## src/rtl/lsu_mem_stage.sv

```systemverilog
// MEM-stage load/store unit: runs a dread/dwrite handshake with the D-cache, stalls the
// pipeline until dresp, then presents the aligned and extended load result.
module lsu_mem_stage #(
    parameter int unsigned XLEN   = 32,
    parameter int unsigned NBYTES = XLEN / 8
) (
    input  logic              clk_i,
    input  logic              rst_i,
    input  logic              ex_valid_i,
    input  logic              ex_read_i,
    input  logic              ex_write_i,
    input  logic [2:0]        ex_funct3_i,
    input  logic [XLEN-1:0]   ex_addr_i,
    input  logic [XLEN-1:0]   ex_wdata_i,
    output logic              stall_o,
    output logic              dread_o,
    output logic              dwrite_o,
    output logic [XLEN-1:0]   daddr_o,
    output logic [XLEN-1:0]   dwdata_o,
    output logic [NBYTES-1:0] dmbe_o,
    input  logic              dresp_i,
    input  logic [XLEN-1:0]   drdata_i,
    output logic              wb_valid_o,
    output logic [XLEN-1:0]   wb_data_o,
    output logic              fault_o
);

    localparam int unsigned OffW = $clog2(NBYTES);

    typedef enum logic [1:0] {StIdle, StReq, StDone} state_e;

    state_e            state_q, state_d;
    logic              dread_q, dread_d;
    logic              dwrite_q, dwrite_d;
    logic [XLEN-1:0]   daddr_q, daddr_d;
    logic [XLEN-1:0]   dwdata_q, dwdata_d;
    logic [NBYTES-1:0] dmbe_q, dmbe_d;
    logic [XLEN-1:0]   wb_data_q, wb_data_d;
    logic              fault_q, fault_d;
    logic [2:0]        funct3_q, funct3_d;
    logic [OffW-1:0]   offset_q, offset_d;
    logic              is_load_q, is_load_d;

    logic              req, accept, unsupported, misaligned;
    logic [OffW-1:0]   offset;
    logic [NBYTES-1:0] mask_base;
    logic [XLEN-1:0]   rshift, lmask, load_ext;
    logic              lsign;

    assign offset = ex_addr_i[OffW-1:0];
    assign req    = ex_valid_i & (ex_read_i ^ ex_write_i);

    // Doublewords do not fit a 32-bit word; lwu and an unsigned 8-byte load have no meaning.
    assign unsupported = ((ex_funct3_i[1:0] == 2'b11) && (NBYTES < 8))
                       | ((XLEN == 32) && (ex_funct3_i == 3'b110))
                       | (!ex_write_i && (ex_funct3_i == 3'b111));

    always_comb begin
        misaligned = 1'b0;
        mask_base  = '0;
        unique case (ex_funct3_i[1:0])
            2'b00: begin
                misaligned = 1'b0;
                mask_base  = NBYTES'(1);
            end
            2'b01: begin
                misaligned = ex_addr_i[0];
                mask_base  = NBYTES'(3);
            end
            2'b10: begin
                misaligned = |ex_addr_i[1:0];
                mask_base  = NBYTES'(15);
            end
            default: begin
                misaligned = |ex_addr_i[2:0];
                mask_base  = NBYTES'(8'hFF);
            end
        endcase
    end

    assign accept = (state_q == StIdle) & req & ~unsupported & ~misaligned;

    // Load extraction: shift the addressed lane down, then truncate and extend by size.
    assign rshift = drdata_i >> {offset_q, 3'b000};

    always_comb begin
        lmask = '1;
        lsign = 1'b0;
        unique case (funct3_q[1:0])
            2'b00: begin
                lmask = XLEN'(8'hFF);
                lsign = rshift[7];
            end
            2'b01: begin
                lmask = XLEN'(16'hFFFF);
                lsign = rshift[15];
            end
            2'b10: begin
                lmask = XLEN'(32'hFFFF_FFFF);
                lsign = rshift[31];
            end
            default: begin
                lmask = '1;
                lsign = rshift[XLEN-1];
            end
        endcase
        load_ext = (rshift & lmask) | ({XLEN{lsign & ~funct3_q[2]}} & ~lmask);
    end

    always_comb begin
        state_d   = state_q;
        dread_d   = dread_q;
        dwrite_d  = dwrite_q;
        daddr_d   = daddr_q;
        dwdata_d  = dwdata_q;
        dmbe_d    = dmbe_q;
        wb_data_d = wb_data_q;
        fault_d   = 1'b0;
        funct3_d  = funct3_q;
        offset_d  = offset_q;
        is_load_d = is_load_q;
        unique case (state_q)
            StIdle: begin
                fault_d = ex_valid_i & ((ex_read_i & ex_write_i)
                                        | (req & (unsupported | misaligned)));
                if (accept) begin
                    state_d   = StReq;
                    dread_d   = ex_read_i;
                    dwrite_d  = ex_write_i;
                    daddr_d   = {ex_addr_i[XLEN-1:OffW], {OffW{1'b0}}};
                    dwdata_d  = ex_write_i ? (ex_wdata_i << {offset, 3'b000}) : '0;
                    dmbe_d    = ex_write_i ? (mask_base << offset) : '0;
                    funct3_d  = ex_funct3_i;
                    offset_d  = offset;
                    is_load_d = ex_read_i;
                end
            end
            StReq: begin
                if (dresp_i) begin
                    state_d  = StDone;
                    dread_d  = 1'b0;
                    dwrite_d = 1'b0;
                    if (is_load_q) begin
                        wb_data_d = load_ext;
                    end
                end
            end
            StDone: state_d = StIdle;
            default: state_d = StIdle;
        endcase
    end

    always_ff @(posedge clk_i or posedge rst_i) begin
        if (rst_i) begin
            state_q   <= StIdle;
            dread_q   <= 1'b0;
            dwrite_q  <= 1'b0;
            daddr_q   <= '0;
            dwdata_q  <= '0;
            dmbe_q    <= '0;
            wb_data_q <= '0;
            fault_q   <= 1'b0;
            funct3_q  <= '0;
            offset_q  <= '0;
            is_load_q <= 1'b0;
        end else begin
            state_q   <= state_d;
            dread_q   <= dread_d;
            dwrite_q  <= dwrite_d;
            daddr_q   <= daddr_d;
            dwdata_q  <= dwdata_d;
            dmbe_q    <= dmbe_d;
            wb_data_q <= wb_data_d;
            fault_q   <= fault_d;
            funct3_q  <= funct3_d;
            offset_q  <= offset_d;
            is_load_q <= is_load_d;
        end
    end

    // Gated by reset so a held EX/MEM instruction cannot stall the pipe while in reset.
    assign stall_o    = ~rst_i & (accept | (state_q == StReq));
    assign dread_o    = dread_q;
    assign dwrite_o   = dwrite_q;
    assign daddr_o    = daddr_q;
    assign dwdata_o   = dwdata_q;
    assign dmbe_o     = dmbe_q;
    assign wb_valid_o = (state_q == StDone) & is_load_q;
    assign wb_data_o  = wb_data_q;
    assign fault_o    = fault_q;

endmodule

```

## config.mk

```make
export PLATFORM = asap7
export DESIGN_NAME = lsu_mem_stage
export DESIGN_NICKNAME = d
export VERILOG_FILES = /design/src/rtl/lsu_mem_stage.sv
export SDC_FILE = /design/constraint.sdc
export NUM_CORES = 1
export LEC_CHECK = 0
export BUFFER_PORTS_ARGS = -buffer_cell BUFx2_ASAP7_75t_R
export CAP_MARGIN = 20
export CORE_ASPECT_RATIO = 1.1
export CORE_MARGIN = 1
export CORE_UTILIZATION = 45
export CORNER = TC
export CTS_CLUSTER_SIZE = 40
export DETAILED_ROUTE_END_ITERATION = 8
export MAX_ROUTING_LAYER = M5
export PLACE_DENSITY = 0.71
export SETUP_SLACK_MARGIN = 40.0
export SYNTH_ARGS = -nofsm -noshare
export SYNTH_HDL_FRONTEND = slang
export SYNTH_SLANG_ARGS = --single-unit
```

## constraint.sdc

```tcl
# times in ps, capacitances in fF
create_clock -name clk_i -period 490 [get_ports clk_i]
set_input_delay 24.5 -clock clk_i [delete_from_list [all_inputs] [get_ports clk_i]]
set_output_delay 24.5 -clock clk_i [all_outputs]
set_load 2 [all_outputs]
```

# Yosys cells after proc, flatten, opt, wreduce, memory -nomap -nowiden
# Index checks and enable logic that the tools add are counted.
[word_totals]
regBits = 109
inputBits = 105
out_inout_bits = 105
word_cells = 75
[op_classes]
eq_ne = 10
shift = 3
n_mux = 15
bitwise = 24
n_reduce_logical = 12
[op_table]
columns = ["cell", "count"]
rows = [
  ["$and 32x32->32", 2],
  ["$pmux 32 s2", 1],
  ["$mux 32", 1],
  ["$not 32->32", 1],
  ["$or 32x32->32", 1],
  ["$shl 32x5->32", 1],
  ["$shr 32x5->32", 1],
  ["$and 1x1->1", 10],
  ["$pmux 4 s2", 1],
  ["$eq 2x1->1 const B", 3],
  ["$eq 2x2->1 const B", 3],
  ["$eq 3x3->1 const B", 2],
  ["$logic_not 2->1", 3],
  ["$pmux 1 s2", 3],
  ["$reduce_and 3->1", 2],
  ["$or 1x1->1", 5],
  ["$mux 1", 4],
  ["$mux 2", 2],
  ["$mux 4", 1],
  ["$ne 2x2->1 const B", 2],
  ["$not 1->1", 4],
  ["$pmux 2 s2", 1],
  ["$reduce_and 2->1", 2],
  ["$shl 4x2->4", 1],
  ["other kinds (7)", 7],
]

# Depth between registers and ports, before layout
# Gate-level depths: netlist of the first run.
[depth]
ltp_word = 8
mapped_depth = 8
depth_no_buf = 5

# Worst setup path after synthesis of the first run
# Ideal clock, no wire load.
[synth_timing]
path_kind = "register -> register"
from = "register offset_q[0]"
to = "register wb_data_q[24] (netlist: wb_data_o[24])"
setup_time_ps = 28.2
t_arrival_ps = 245.5
t_required_ps = 461.8
slack_ps = 216.3
stages_incl_launch_ff = 8
path_buffers = 2
synth_period_minus_slack_ps = 273.7
cell_sequence = "DFFASRHQNx1 BUFx6f NAND2x1 OA211x2 OR3x1 AO31x2 BUFx12f AOI22x1"
[synth_via]
elab_chain_len = 5
word_cells_on_any_way = 6
classes_between = "shift (1); mux (1); bitwise (4)"
[synth_lines]
columns = ["item", "line_no", "text"]
rows = [
  ["start: declaration", "41", "logic [OffW-1:0] offset_q, offset_d;"],
  ["start signal: assignment", "176", "offset_q <= offset_d;"],
  ["$shr 32x5->32 *", "84", "assign rshift = drdata_i >> {offset_q, 3'b000};"],
  ["$pmux 1 s2", "89", "unique case (funct3_q[1:0])"],
  ["$and 1x1->1", "107", "load_ext = (rshift & lmask) | ({XLEN{lsign & ~funct3_q[2]}} & ~lmask);"],
  ["$and 32x32->32", "107", ""],
  ["$or 32x32->32 *", "107", ""],
  ["end signal: assignment", "173", "wb_data_q <= wb_data_d;"],
  ["end: declaration", "38", "logic [XLEN-1:0] wb_data_q, wb_data_d;"],
]
# Mark *: on every way between the ends. The rest lies on a longest branch, timed or not.
# A chain may end at the register's enable or synchronous reset.

# Worst setup path in the final report of the first run
[layout_timing]
from = "register offset_q[0]"
to = "register wb_data_q[20] (netlist: wb_data_o[20])"
# Same word-level chain as after synthesis.

==> results.md, run 1 <==
* First-pass GRT wire length at 3390 um
* M4 WL post-DR at 261 um
* Gate Count Post-Synth at 651
* Register bit total from synthesis at 109
* DIE AREA at 257 sq um
* Comb pwr share at 45.4%
* Clk Latency, worst-skew pair at 68 ps
* Reg power frac at 39.9%
* DR WL/cell at 1.96 um
* Routed vias/inst at 6.43
* Post-cts hold buffer count at 68
* Finished Layout Cells at 1143
* Synth area leaders: DFFASRHQNx1 47%, AO21x1 7.9%, AND2x2 6.0%, INVx1 5.6%, OR2x2 4.9%
* Clock root cell: BUFx4
* Post-Route WL at 2240 um
* Worst Tran Pin Value at 187 ps
* Chip width at 15.4 um
* M3 Routed Length at 1100 um
* GRT overflow at 0
* Starting Density at 45.5%
* TritonCTS clock tree: done
* # DRC at 0
* Hold depth at 4
* Power Density at 8650 nW/um^2
* Slew headroom at 41.6%
* Largest net degree at the start of global routing at 76
* Worst hold path class: primary input to flip-flop
* Worst Skew at 5.13 ps
* GP Congestion at 0.675
* Synth cell count leaders: 113 x INVx1, 109 x DFFASRHQNx1, 80 x AO21x1, 61 x AND2x2, 50 x OR2x2
* Antenna viol nets, final at 0
* RSZ-0062 raised after global routing: no
* Crit-path cells: INVx1 > AO21x1 > NAND3x1 > AO31x2 > AOI22x1
* WS Path Type: flip-flop to flip-flop
* H-tree depth at 3
* Startpoint Class: flip-flop
* Clk sink count at 109
* Final TNS setup at 0 ps
* Fillers at 1109
* Netlist cell types at 35
* WP buf/inv at 1
* LEAKAGE at 85.2 nW
* Yosys warns at 1
* Slowest cell on crit path: DFFASRHQNx1
* Ports at 210
* Avg Cell Area, Syn at 0.136 sq um
* Cell Int Power at 0.631 mW
* Vias after detailed routing at 7345
* M2 WL at 771 um
* Leading area contributor after synthesis: DFFASRHQNx1
* Post-CTS Setup Inserts at 0
* First-pass DRT Iterations at 6
* Max Clock Freq at 2650 MHz
* Sequential-to-total area share from yosys stat at 46.7%
* Post-CTS sizing at 0
* CP peak stage delay at 107 ps
* GRT Overall Usage at 13.6%
* CP Max Fanout at 24
* Mapped cell area at 88.5 sq um
* CTS Buffer Depth at 2
* Clk pin slew, worst setup/hold paths at 37 ps
* Worst VDD drop at 0.00265 V
* Cell row count at 54
* DP Cell Count at 1037
* Core area at 194 sq um
* Synth top area share at 46.7%
* MaxCap Viol Count at 0
* Hpwl dp at 1610 um
* Reg2reg path depth at 5
* Fraction of layout cells with a size suffix above 1 at 49.0%
* Synth-to-Final Area Change at 32.3%
* Final period utilization at 77.0%
* DRT iter0 DRCs at 231
* CP arrival at 439 ps
* Ant. Diodes at 0
* Max Slew Vio Count at 0
* Clock group share of total power at 14.7%
* Count of final hold-check violations at 0
* Fraction of registers with async set/reset at 100%
* IO buf count at 207
* Crit path depth at 5
* Tmin final at 377 ps
* CP Capture Type: flip-flop
* Vias in the first global route at 6847
* Status: complete, no violations
* Final Net Count at 1135
* CP top delay family: compound AO/OA/AOI/OAI gates
* Die H at 16.7 um
* Most common cell in the netlist: INVx1
* Psw at 0.381 mW
* Num CTS Buffers at 9
* Top_reg_cell synth: DFFASRHQNx1
* Worst EP required at 552 ps
* Setup-failing EPs final at 0
* Switch share at 37.7%
[cell type report]
type                       count  area, sq um  area share (%)
timing repair buffer         304         22.6            19.3
tie                          111         4.86            4.15
sequential                   109         41.3            35.3
clock inverter                 6         1.08           0.922
clock buffer                  10         1.12           0.959
tap                          108         3.15            2.69
multi-input combinational    381         38.0            32.4
inverter                     114         5.03            4.30
[state kept, by name (all words and copies together), names as in the netlist]
signal / count
daddr_o: 30
dmbe_o: 4
dread_o: 1
dwdata_o: 32
dwrite_o: 1
fault_o: 1
funct3_q: 3
is_load_q: 1
offset_q: 2
state_q: 2
wb_data_o: 32
[path summary, 6_finish.rpt]
path / from / endpoint / slack [ps]
max: offset_q[0]$_DFFE_PP0P_ / wb_data_o[20]$_DFFE_PP0P_ / 113
min: ex_wdata_i[2] / dwdata_o[2]$_DFFE_PP0P_ / 1
max reg2reg: offset_q[0]$_DFFE_PP0P_ / wb_data_o[20]$_DFFE_PP0P_ / 113
min reg2reg: wb_data_o[8]$_DFFE_PP0P_ / wb_data_o[8]$_DFFE_PP0P_ / 55
max in group asynchronous: rst_i / wb_data_o[3]$_DFFE_PP0P_ / 367
min in group asynchronous: rst_i / dmbe_o[0]$_DFFE_PP0P_ / 6
[metal layers]
metal  part of all wire, %  GRT usage [%]  vias up
M3                      49           21.4      558
M6                       0              -        0
M2                      34           22.4     3892
M7                       0              -        -
M5                     4.8           3.38        0
M4                      12           3.70      131
M1                       -              -     2764
[per-stage QoR]
stage               hold WS [ps]  util [%]  power, mW  instance area, sq um  setup slack [ps]
finish                      1.22      60.2       1.01                   117               113
global route               -1.92      60.2       1.05                   117              97.3
CTS                         1.01      59.4       1.01                   115               119
detailed placement          40.5      55.7      0.860                   108               126
global placement            39.9      55.7      0.856                   108               131
floorplan                   20.9         -      0.725                  93.3               175
[cell families after synthesis]
kind of cell    synth area share [%]
compound gates                  25.5
simple gates                    17.1
buf+inv                         10.3
flops                           46.7
other cells                   0.0989
xor+xnor                       0.181
fa+ha+maj                      0.148
[worst min-delay path, stage by stage]
cell and delay [ps]:
BUFx2 15, BUFx2 21, AND3x1 16, AO21x1 17
[placed cells by master (no fill, tap or decap), types with 2 or more instances in the layout]
| master | count |
|---|---|
| AO221x1 | 8 |
| BUFx4 | 9 |
| BUFx6f | 5 |
| AO32x1 | 3 |
| OA211x2 | 19 |
| AOI21x1 | 18 |
| AND2x2 | 61 |
| AO21x1 | 80 |
| DFFASRHQNx1 | 109 |
| OA21x2 | 42 |
| INVx1 | 112 |
| OAI21x1 | 3 |
| OAI22x1 | 7 |
| INVx3 | 2 |
| AND3x1 | 28 |
| BUFx2 | 297 |
| BUFx3 | 2 |
| OR2x2 | 50 |
| CKINVDCx6p67 | 2 |
| TIELOx1 | 2 |
| OR3x1 | 6 |
| NAND2x1 | 17 |
| AOI22x1 | 17 |
| TIEHIx1 | 109 |
| AO21x2 | 7 |
| AO22x1 | 5 |
| AND2x4 | 2 |
[power groups by stage]
stage                     Clock [mW]  Combinational [mW]  Sequential, mW
after floorplan                    0               0.321           0.404
after global placement             0               0.446           0.411
after detailed placement           0               0.448           0.412
after CTS                      0.150               0.459           0.404
after global routing           0.158               0.481           0.409
final                          0.149               0.460           0.403
Power figures use the tool's default switching activity.
==> inputs of run 2 (changes only) <==
==> constraint.sdc (replaced) <==
# times in ps, capacitances in fF
create_clock -name clk_i -period 380 [get_ports clk_i]
set_input_delay 19 -clock clk_i [delete_from_list [all_inputs] [get_ports clk_i]]
set_output_delay 19 -clock clk_i [all_outputs]
set_load 2 [all_outputs]
==> run 2 against run 1 <==
Sequential power increased by 29%. Clock power increased by 25%. Non-clock buffer count is 27 higher.
==> results.md, run 2 (synthesized netlist as in run 1, its figures left out) <==
* Die H at 16.7 um (unchanged)
* Count of final hold-check violations at 0 (unchanged)
* Commonest non-fill, non-tap cell in the layout: BUFx2
* Fraction of layout cells with a size suffix above 1 at 50.2% (+1.3 points)
* RSZ-0062 raised after global routing: no
* Post-Route WL at 2230 um (-0.40%)
* Clk sink count at 109 (unchanged)
* Max Clock Freq at 3100 MHz (+17%)
* Starting Density at 45.5% (unchanged)
* Setup-failing EPs final at 0 (unchanged)
* Ports at 210 (unchanged)
* LEAKAGE at 87.0 nW (+2.1%)
* M3 Usage GRT at 21.6% (+0.23 points)
* TritonCTS clock tree: done
* Core area at 194 sq um (unchanged)
* CP Max Fanout at 16 (-33%)
* DR WL/cell at 1.91 um (-2.6%)
* H-tree depth at 3 (unchanged)
* M2 WL at 781 um (+1.3%)
* Worst hold path class: primary input to flip-flop
* Status: complete, no violations
* R2R Setup Slk at 58 ps (-55 ps)
* Max Slew Vio Count at 0 (unchanged)
* First-pass DRT Iterations at 4 (-2)
* Worst Skew at 4.41 ps (-0.722 ps)
* # DRC at 0 (unchanged)
* MaxCap Viol Count at 0 (unchanged)
* Clk pin slew, worst setup/hold paths at 31 ps (-6 ps)
* Global routing usage on M2 at 22.6% (+0.12 points)
* DRT iter0 DRCs at 230 (-0.43%)
* CP arrival at 370 ps (-69 ps)
* First-pass GRT wire length at 3450 um (+1.7%)
* Routed vias/inst at 6.30 (-1.9%)
* Vias after detailed routing at 7367 (+0.30%)
* Worst EP required at 428 ps (-124 ps)
* Final period utilization at 84.8% (+7.9 points)
* Area taken by multi-input logic gates at 38.0 sq um (unchanged)
* Num CTS Buffers at 9 (unchanged)
* Hold path startpoint: ex_wdata_i[8]
* Ant. Diodes at 0 (unchanged)
* GRT Overall Usage at 13.7% (+0.18 points)
* Cell row count at 54 (unchanged)
* Reg-to-Reg Start: offset_q[1]$_DFFE_PP0P_
* CTS Buffer Depth at 2 (unchanged)
* GRT overflow at 0 (unchanged)
* Most frequent cells in the layout: 318 x BUFx2, 112 x INVx1, 109 x DFFASRHQNx1, 109 x TIEHIx1, 80 x AO21x1
* Final instance area at 119 sq um (+1.4%)
* Largest net degree at the start of global routing at 59 (-22%)
* WHS at 4.43 ps (+3.21 ps)
* IO buf count at 207 (unchanged)
* Fillers at 1089 (-1.8%)
* DIE AREA at 257 sq um (unchanged)
* Reg area at 41.3 sq um (unchanged)
* Synth-to-Final Area Change at 34.2%
* Startpoint Class: flip-flop
* M4 WL post-DR at 228 um (-13%)
* GP Congestion at 0.673 (-0.21%)
* Tmin final at 322 ps (-54.8 ps)
* Vias in the first global route at 7104 (+3.8%)
* Clock root cell: BUFx4
* Worst Tran Pin Value at 202 ps (+15.1 ps)
* Antenna viol nets, final at 0 (unchanged)
* Post-CTS Setup Inserts at 0 (unchanged)
* Hpwl dp at 1620 um (+1.0%)
* CP Capture Type: flip-flop
* Chip width at 15.4 um (unchanged)
* Placed inst area at 109 sq um (+0.46%)
* GR M4 Demand/Resource at 3.40% (-0.30 points)
* Final TNS setup at 0 ps (unchanged)
* Slew headroom at 36.8% (-4.7 points)
* M3 Routed Length at 1110 um (+0.54%)
* Clk Latency, worst-skew pair at 67 ps (about the same)
* Worst VDD drop at 0.00324 V (+22%)
* Layer with the highest usage: M2
* Final Net Count at 1162 (+2.4%)
* Crit path from: offset_q[1]$_DFFE_PP0P_
* WS Path Type: flip-flop to flip-flop
* Power Density at 11000 nW/um^2 (+27%)
==> run 2: cell types whose count changed in the layout (fill, tap and decap cells not counted), sizes merged <==
cell,change
CKINVDC,-1
INV,-2
BUF,+29
==> run 2: worst paths after layout <==
kind | end | cells after the start
setup / recovery | wb_data_o[25]$_DFFE_PP0P_ | 5
hold / removal | dwdata_o[8]$_DFFE_PP0P_ | 4
setup reg to reg | wb_data_o[25]$_DFFE_PP0P_ | 5
hold reg to reg | wb_data_o[7]$_DFFE_PP0P_ | 1
max in group asynchronous | wb_data_o[11]$_DFFE_PP0P_ | 5
min in group asynchronous | state_q[1]$_DFFE_PP0P_ | 4
==> run 2: area by class of cell <==
class	count	share of cell area, %
multi-input cells	381	32.0
flip-flops and latches	109	34.8
tie cells	111	4.09
inverters	114	4.24
well taps	108	2.65
clock inverters	3	0.454
clock buffers	12	1.15
repair buffers	331	20.6
==> run 2: metal layers <==
layer / share of wire, % / vias to the layer above
M1: - / 2817
M2: 35 / 3925
M3: 50 / 494
M4: 10 / 131
M5: 5.1 / 0
M6: 0 / 0
M7: 0 / -
==> run 2: metrics by stage <==
step	util (%)	worst slack, ps	power [mW]	instances
after global placement	55.9	65.7	1.11	1044
final	61.1	57.6	1.30	1169
after detailed placement	55.9	62.5	1.11	1044
after CTS	60.8	60.6	1.31	1161
after floorplan	-	70.2	0.935	760
after global routing	61.1	47.8	1.35	1169
==> run 2: critical path, cell delays in order, from the launching register on <==
cell and delay [ps]:
DFFASRHQNx1 98, INVx2 36, OA211x2 52, OR3x1 36, AO31x2 52, AOI22x1 24
==> run 2: repair_timing <==
action                    4_1_cts  5_1_grt
gates resized for setup         0        0
hold endpoints to repair      125        9
hold buffers                  102        8
==> run 2: power by group <==
group / switching [mW] / total (mW) / leakage, nW / internal [mW]
Combinational: 0.306 / 0.600 / 66.1 / 0.293
Clock: 0.115 / 0.186 / 2.11 / 0.0710
Sequential: 0.0597 / 0.519 / 18.8 / 0.459
Total: 0.481 / 1.30 / 87.0 / 0.824
==> inputs of run 3 (changes only) <==
==> constraint.sdc (replaced) <==
# times in ps, capacitances in fF
create_clock -name clk_i -period 320 [get_ports clk_i]
set_input_delay 16 -clock clk_i [delete_from_list [all_inputs] [get_ports clk_i]]
set_output_delay 16 -clock clk_i [all_outputs]
set_load 2 [all_outputs]
==> run 3 against run 2 <==
Routed wire length rose by 4.4%. Critical path depth up 1. Clock power grew 22%. Via count rose by 4.4%. Sequential power up 19%. Combinational power rose by 25%. Power rose by 22%. Core utilization grew 1.9 points. Critical endpoint is now stall_o. Setup slack got worse by 22 ps. Clock-buffer cell count decreased by 1. Worst hold slack got worse by 0.30 ps. Global-route usage grew 0.63 points.
==> results.md, run 3 (synthesized netlist as in run 1, its figures left out) <==
* Setup-failing EPs final at 0 (unchanged)
* Reg area at 41.3 sq um (unchanged)
* Global routing usage on M2 at 24.4% (+1.9 points)
* M3 Usage GRT at 22.4% (+0.76 points)
* First-pass DRT Iterations at 4 (unchanged)
* Final Net Count at 1194 (+2.8%)
* Area taken by multi-input logic gates at 38.1 sq um (+0.46%)
* Place WS at 22.4 ps (-40.2 ps)
* Worst Skew at 5.60 ps (+1.19 ps)
* Worst Tran Pin Value at 159 ps (-43.0 ps)
* Worst EP required at 304 ps (-124 ps)
* GR M4 Demand/Resource at 3.76% (+0.36 points)
* GP Congestion at 0.668 (-0.73%)
* Max Clock Freq at 3520 MHz
* DR WL/cell at 1.94 um (+1.6%)
* GRT overflow at 0 (unchanged)
* CP peak stage delay at 66 ps (-32 ps)
* Vias after detailed routing at 7694 (+4.4%)
* Count of final hold-check violations at 0 (unchanged)
* Slew headroom at 50.3% (+13 points)
* Clock root cell: BUFx4
* Largest net degree at the start of global routing at 59 (unchanged)
* Chip width at 15.4 um (unchanged)
* Tmin final at 284 ps
* Startpoint Class: flip-flop
* WP buf/inv at 3 (+2)
* DRT iter0 DRCs at 250 (+8.7%)
* Worst hold path class: primary input to flip-flop
* Slowest cell on crit path: DFFASRHQNx1
* Status: complete, no violations
* Final TNS setup at 0 ps (unchanged)
* CP Max Fanout at 2 (-14)
* DIE AREA at 257 sq um (unchanged)
* Routed vias/inst at 6.40 (+1.6%)
* # DRC at 0 (unchanged)
* Finished Layout Cells at 1202 (+2.8%)
* Final setup margin at 35.9 ps (-21.7 ps)
* Hpwl dp at 1660 um (+2.3%)
* Fraction of layout cells with a size suffix above 1 at 52.0% (+1.8 points)
* GRT Overall Usage at 14.4% (+0.63 points)
* CP Capture Type: primary output
* Power Density at 13000 nW/um^2 (+18%)
* Clk Latency, worst-skew pair at 70 ps (+2 ps)
* Post-Route WL at 2330 um (+4.4%)
* MaxCap Viol Count at 0 (unchanged)
* RSZ-0062 raised after global routing: yes
* First-pass GRT wire length at 3560 um (+3.3%)
* Clk pin slew, worst setup/hold paths at 34 ps (+3 ps)
* Worst VDD drop at 0.00350 V (+8.0%)
* Vias in the first global route at 7121 (+0.24%)
* H-tree depth at 3 (unchanged)
* LEAKAGE at 93.6 nW (+7.6%)
* Synth-to-Final Area Change at 38.4%
* Starting Density at 45.5% (unchanged)
* Clk sink count at 109 (unchanged)
* Num CTS Buffers at 9 (unchanged)
* Commonest non-fill, non-tap cell in the layout: BUFx2
* Most frequent cells in the layout: 328 x BUFx2, 111 x INVx1, 109 x DFFASRHQNx1, 109 x TIEHIx1, 80 x AO21x1
* TritonCTS clock tree: done
* CTS Buffer Depth at 2 (unchanged)
* IO buf count at 207 (unchanged)
* Die H at 16.7 um (unchanged)
* Layer with the highest usage: M2
* Crit-path cells: AND3x1 > INVx1 > OR3x1 > BUFx6f > AOI21x1 > BUFx2
* WS Path Type: flip-flop to primary output
* Core area at 194 sq um (unchanged)
* Cell row count at 54 (unchanged)
* Final period utilization at 88.8%
* Antenna viol nets, final at 0 (unchanged)
* DP Cell Count at 1049 (+0.48%)
* CP arrival at 268 ps (-102 ps)
* Final core occ at 63.0% (+1.9 points)
* Ant. Diodes at 0 (unchanged)
* Max Slew Vio Count at 0 (unchanged)
* Ports at 210 (unchanged)
* CP top delay family: flip-flops
* Fillers at 1035 (-5.0%)
-- run 3: where the power goes --
part | switching (mW) | total [mW] | internal (mW)
clock | 0.145 | 0.227 | 0.0820
combinational | 0.374 | 0.751 | 0.377
sequential | 0.0707 | 0.616 | 0.545
total | 0.590 | 1.59 | 1.00
-- run 3: what timing repair did --
item	CTS	global route
pin swaps	5	3
gates resized for setup	3	7
cloned	2	0
setup endpoints to repair	26	38
hold buffers	119	1
endpoints found under the hold margin	129	1
setup buffers	12	3
-- run 3: worst reg2reg max path: stages, from the launching register on --
cell and delay [ps]:
DFFASRHQNx1 72, BUFx3 30, NAND2x2 11, OA211x2 39
OR3x1 36, OA211x2 49, OAI22x1 25
-- run 3: path summary, 6_finish.rpt --
check	startpoint	end	slack (ps)	cells past startpoint
min	ex_wdata_i[15]	dwdata_o[15]$_DFFE_PP0P_	4	4
max reg2reg	offset_q[0]$_DFFE_PP0P_	wb_data_o[9]$_DFFE_PP0P_	37	6
max	state_q[1]$_DFFE_PP0P_	stall_o	36	6
min reg2reg	wb_data_o[29]$_DFFE_PP0P_	wb_data_o[29]$_DFFE_PP0P_	56	1
min in group asynchronous	rst_i	fault_o$_DFF_PP0_	7	4
max in group asynchronous	rst_i	daddr_o[13]$_DFFE_PP0P_	206	5
-- run 3: metal layers --
layer	routed length, um	vias to the layer above
M1	-	2882
M2	784	4098
M3	1140	589
M4	304	125
M5	100	0
M6	0	0
M7	0	-
-- run 3: final cells by class --
cell class	count	share of cell area (%)
multi-input cells	381	31.1
repair buffers	363	22.9
flip-flops and latches	109	33.7
well taps	108	2.57
inverters	114	4.12
clock inverters	5	0.583
tie cells	111	3.96
clock buffers	11	1.04
-- run 3: stage by stage --
stage	hold WS (ps)	area [sq um]	power [mW]
floorplan	12.4	93.3	1.11
global route	0.000763	123	1.65
global placement	31.2	110	1.33
detailed placement	31.1	110	1.33
finish	4.14	123	1.59
CTS	1.35	122	1.59
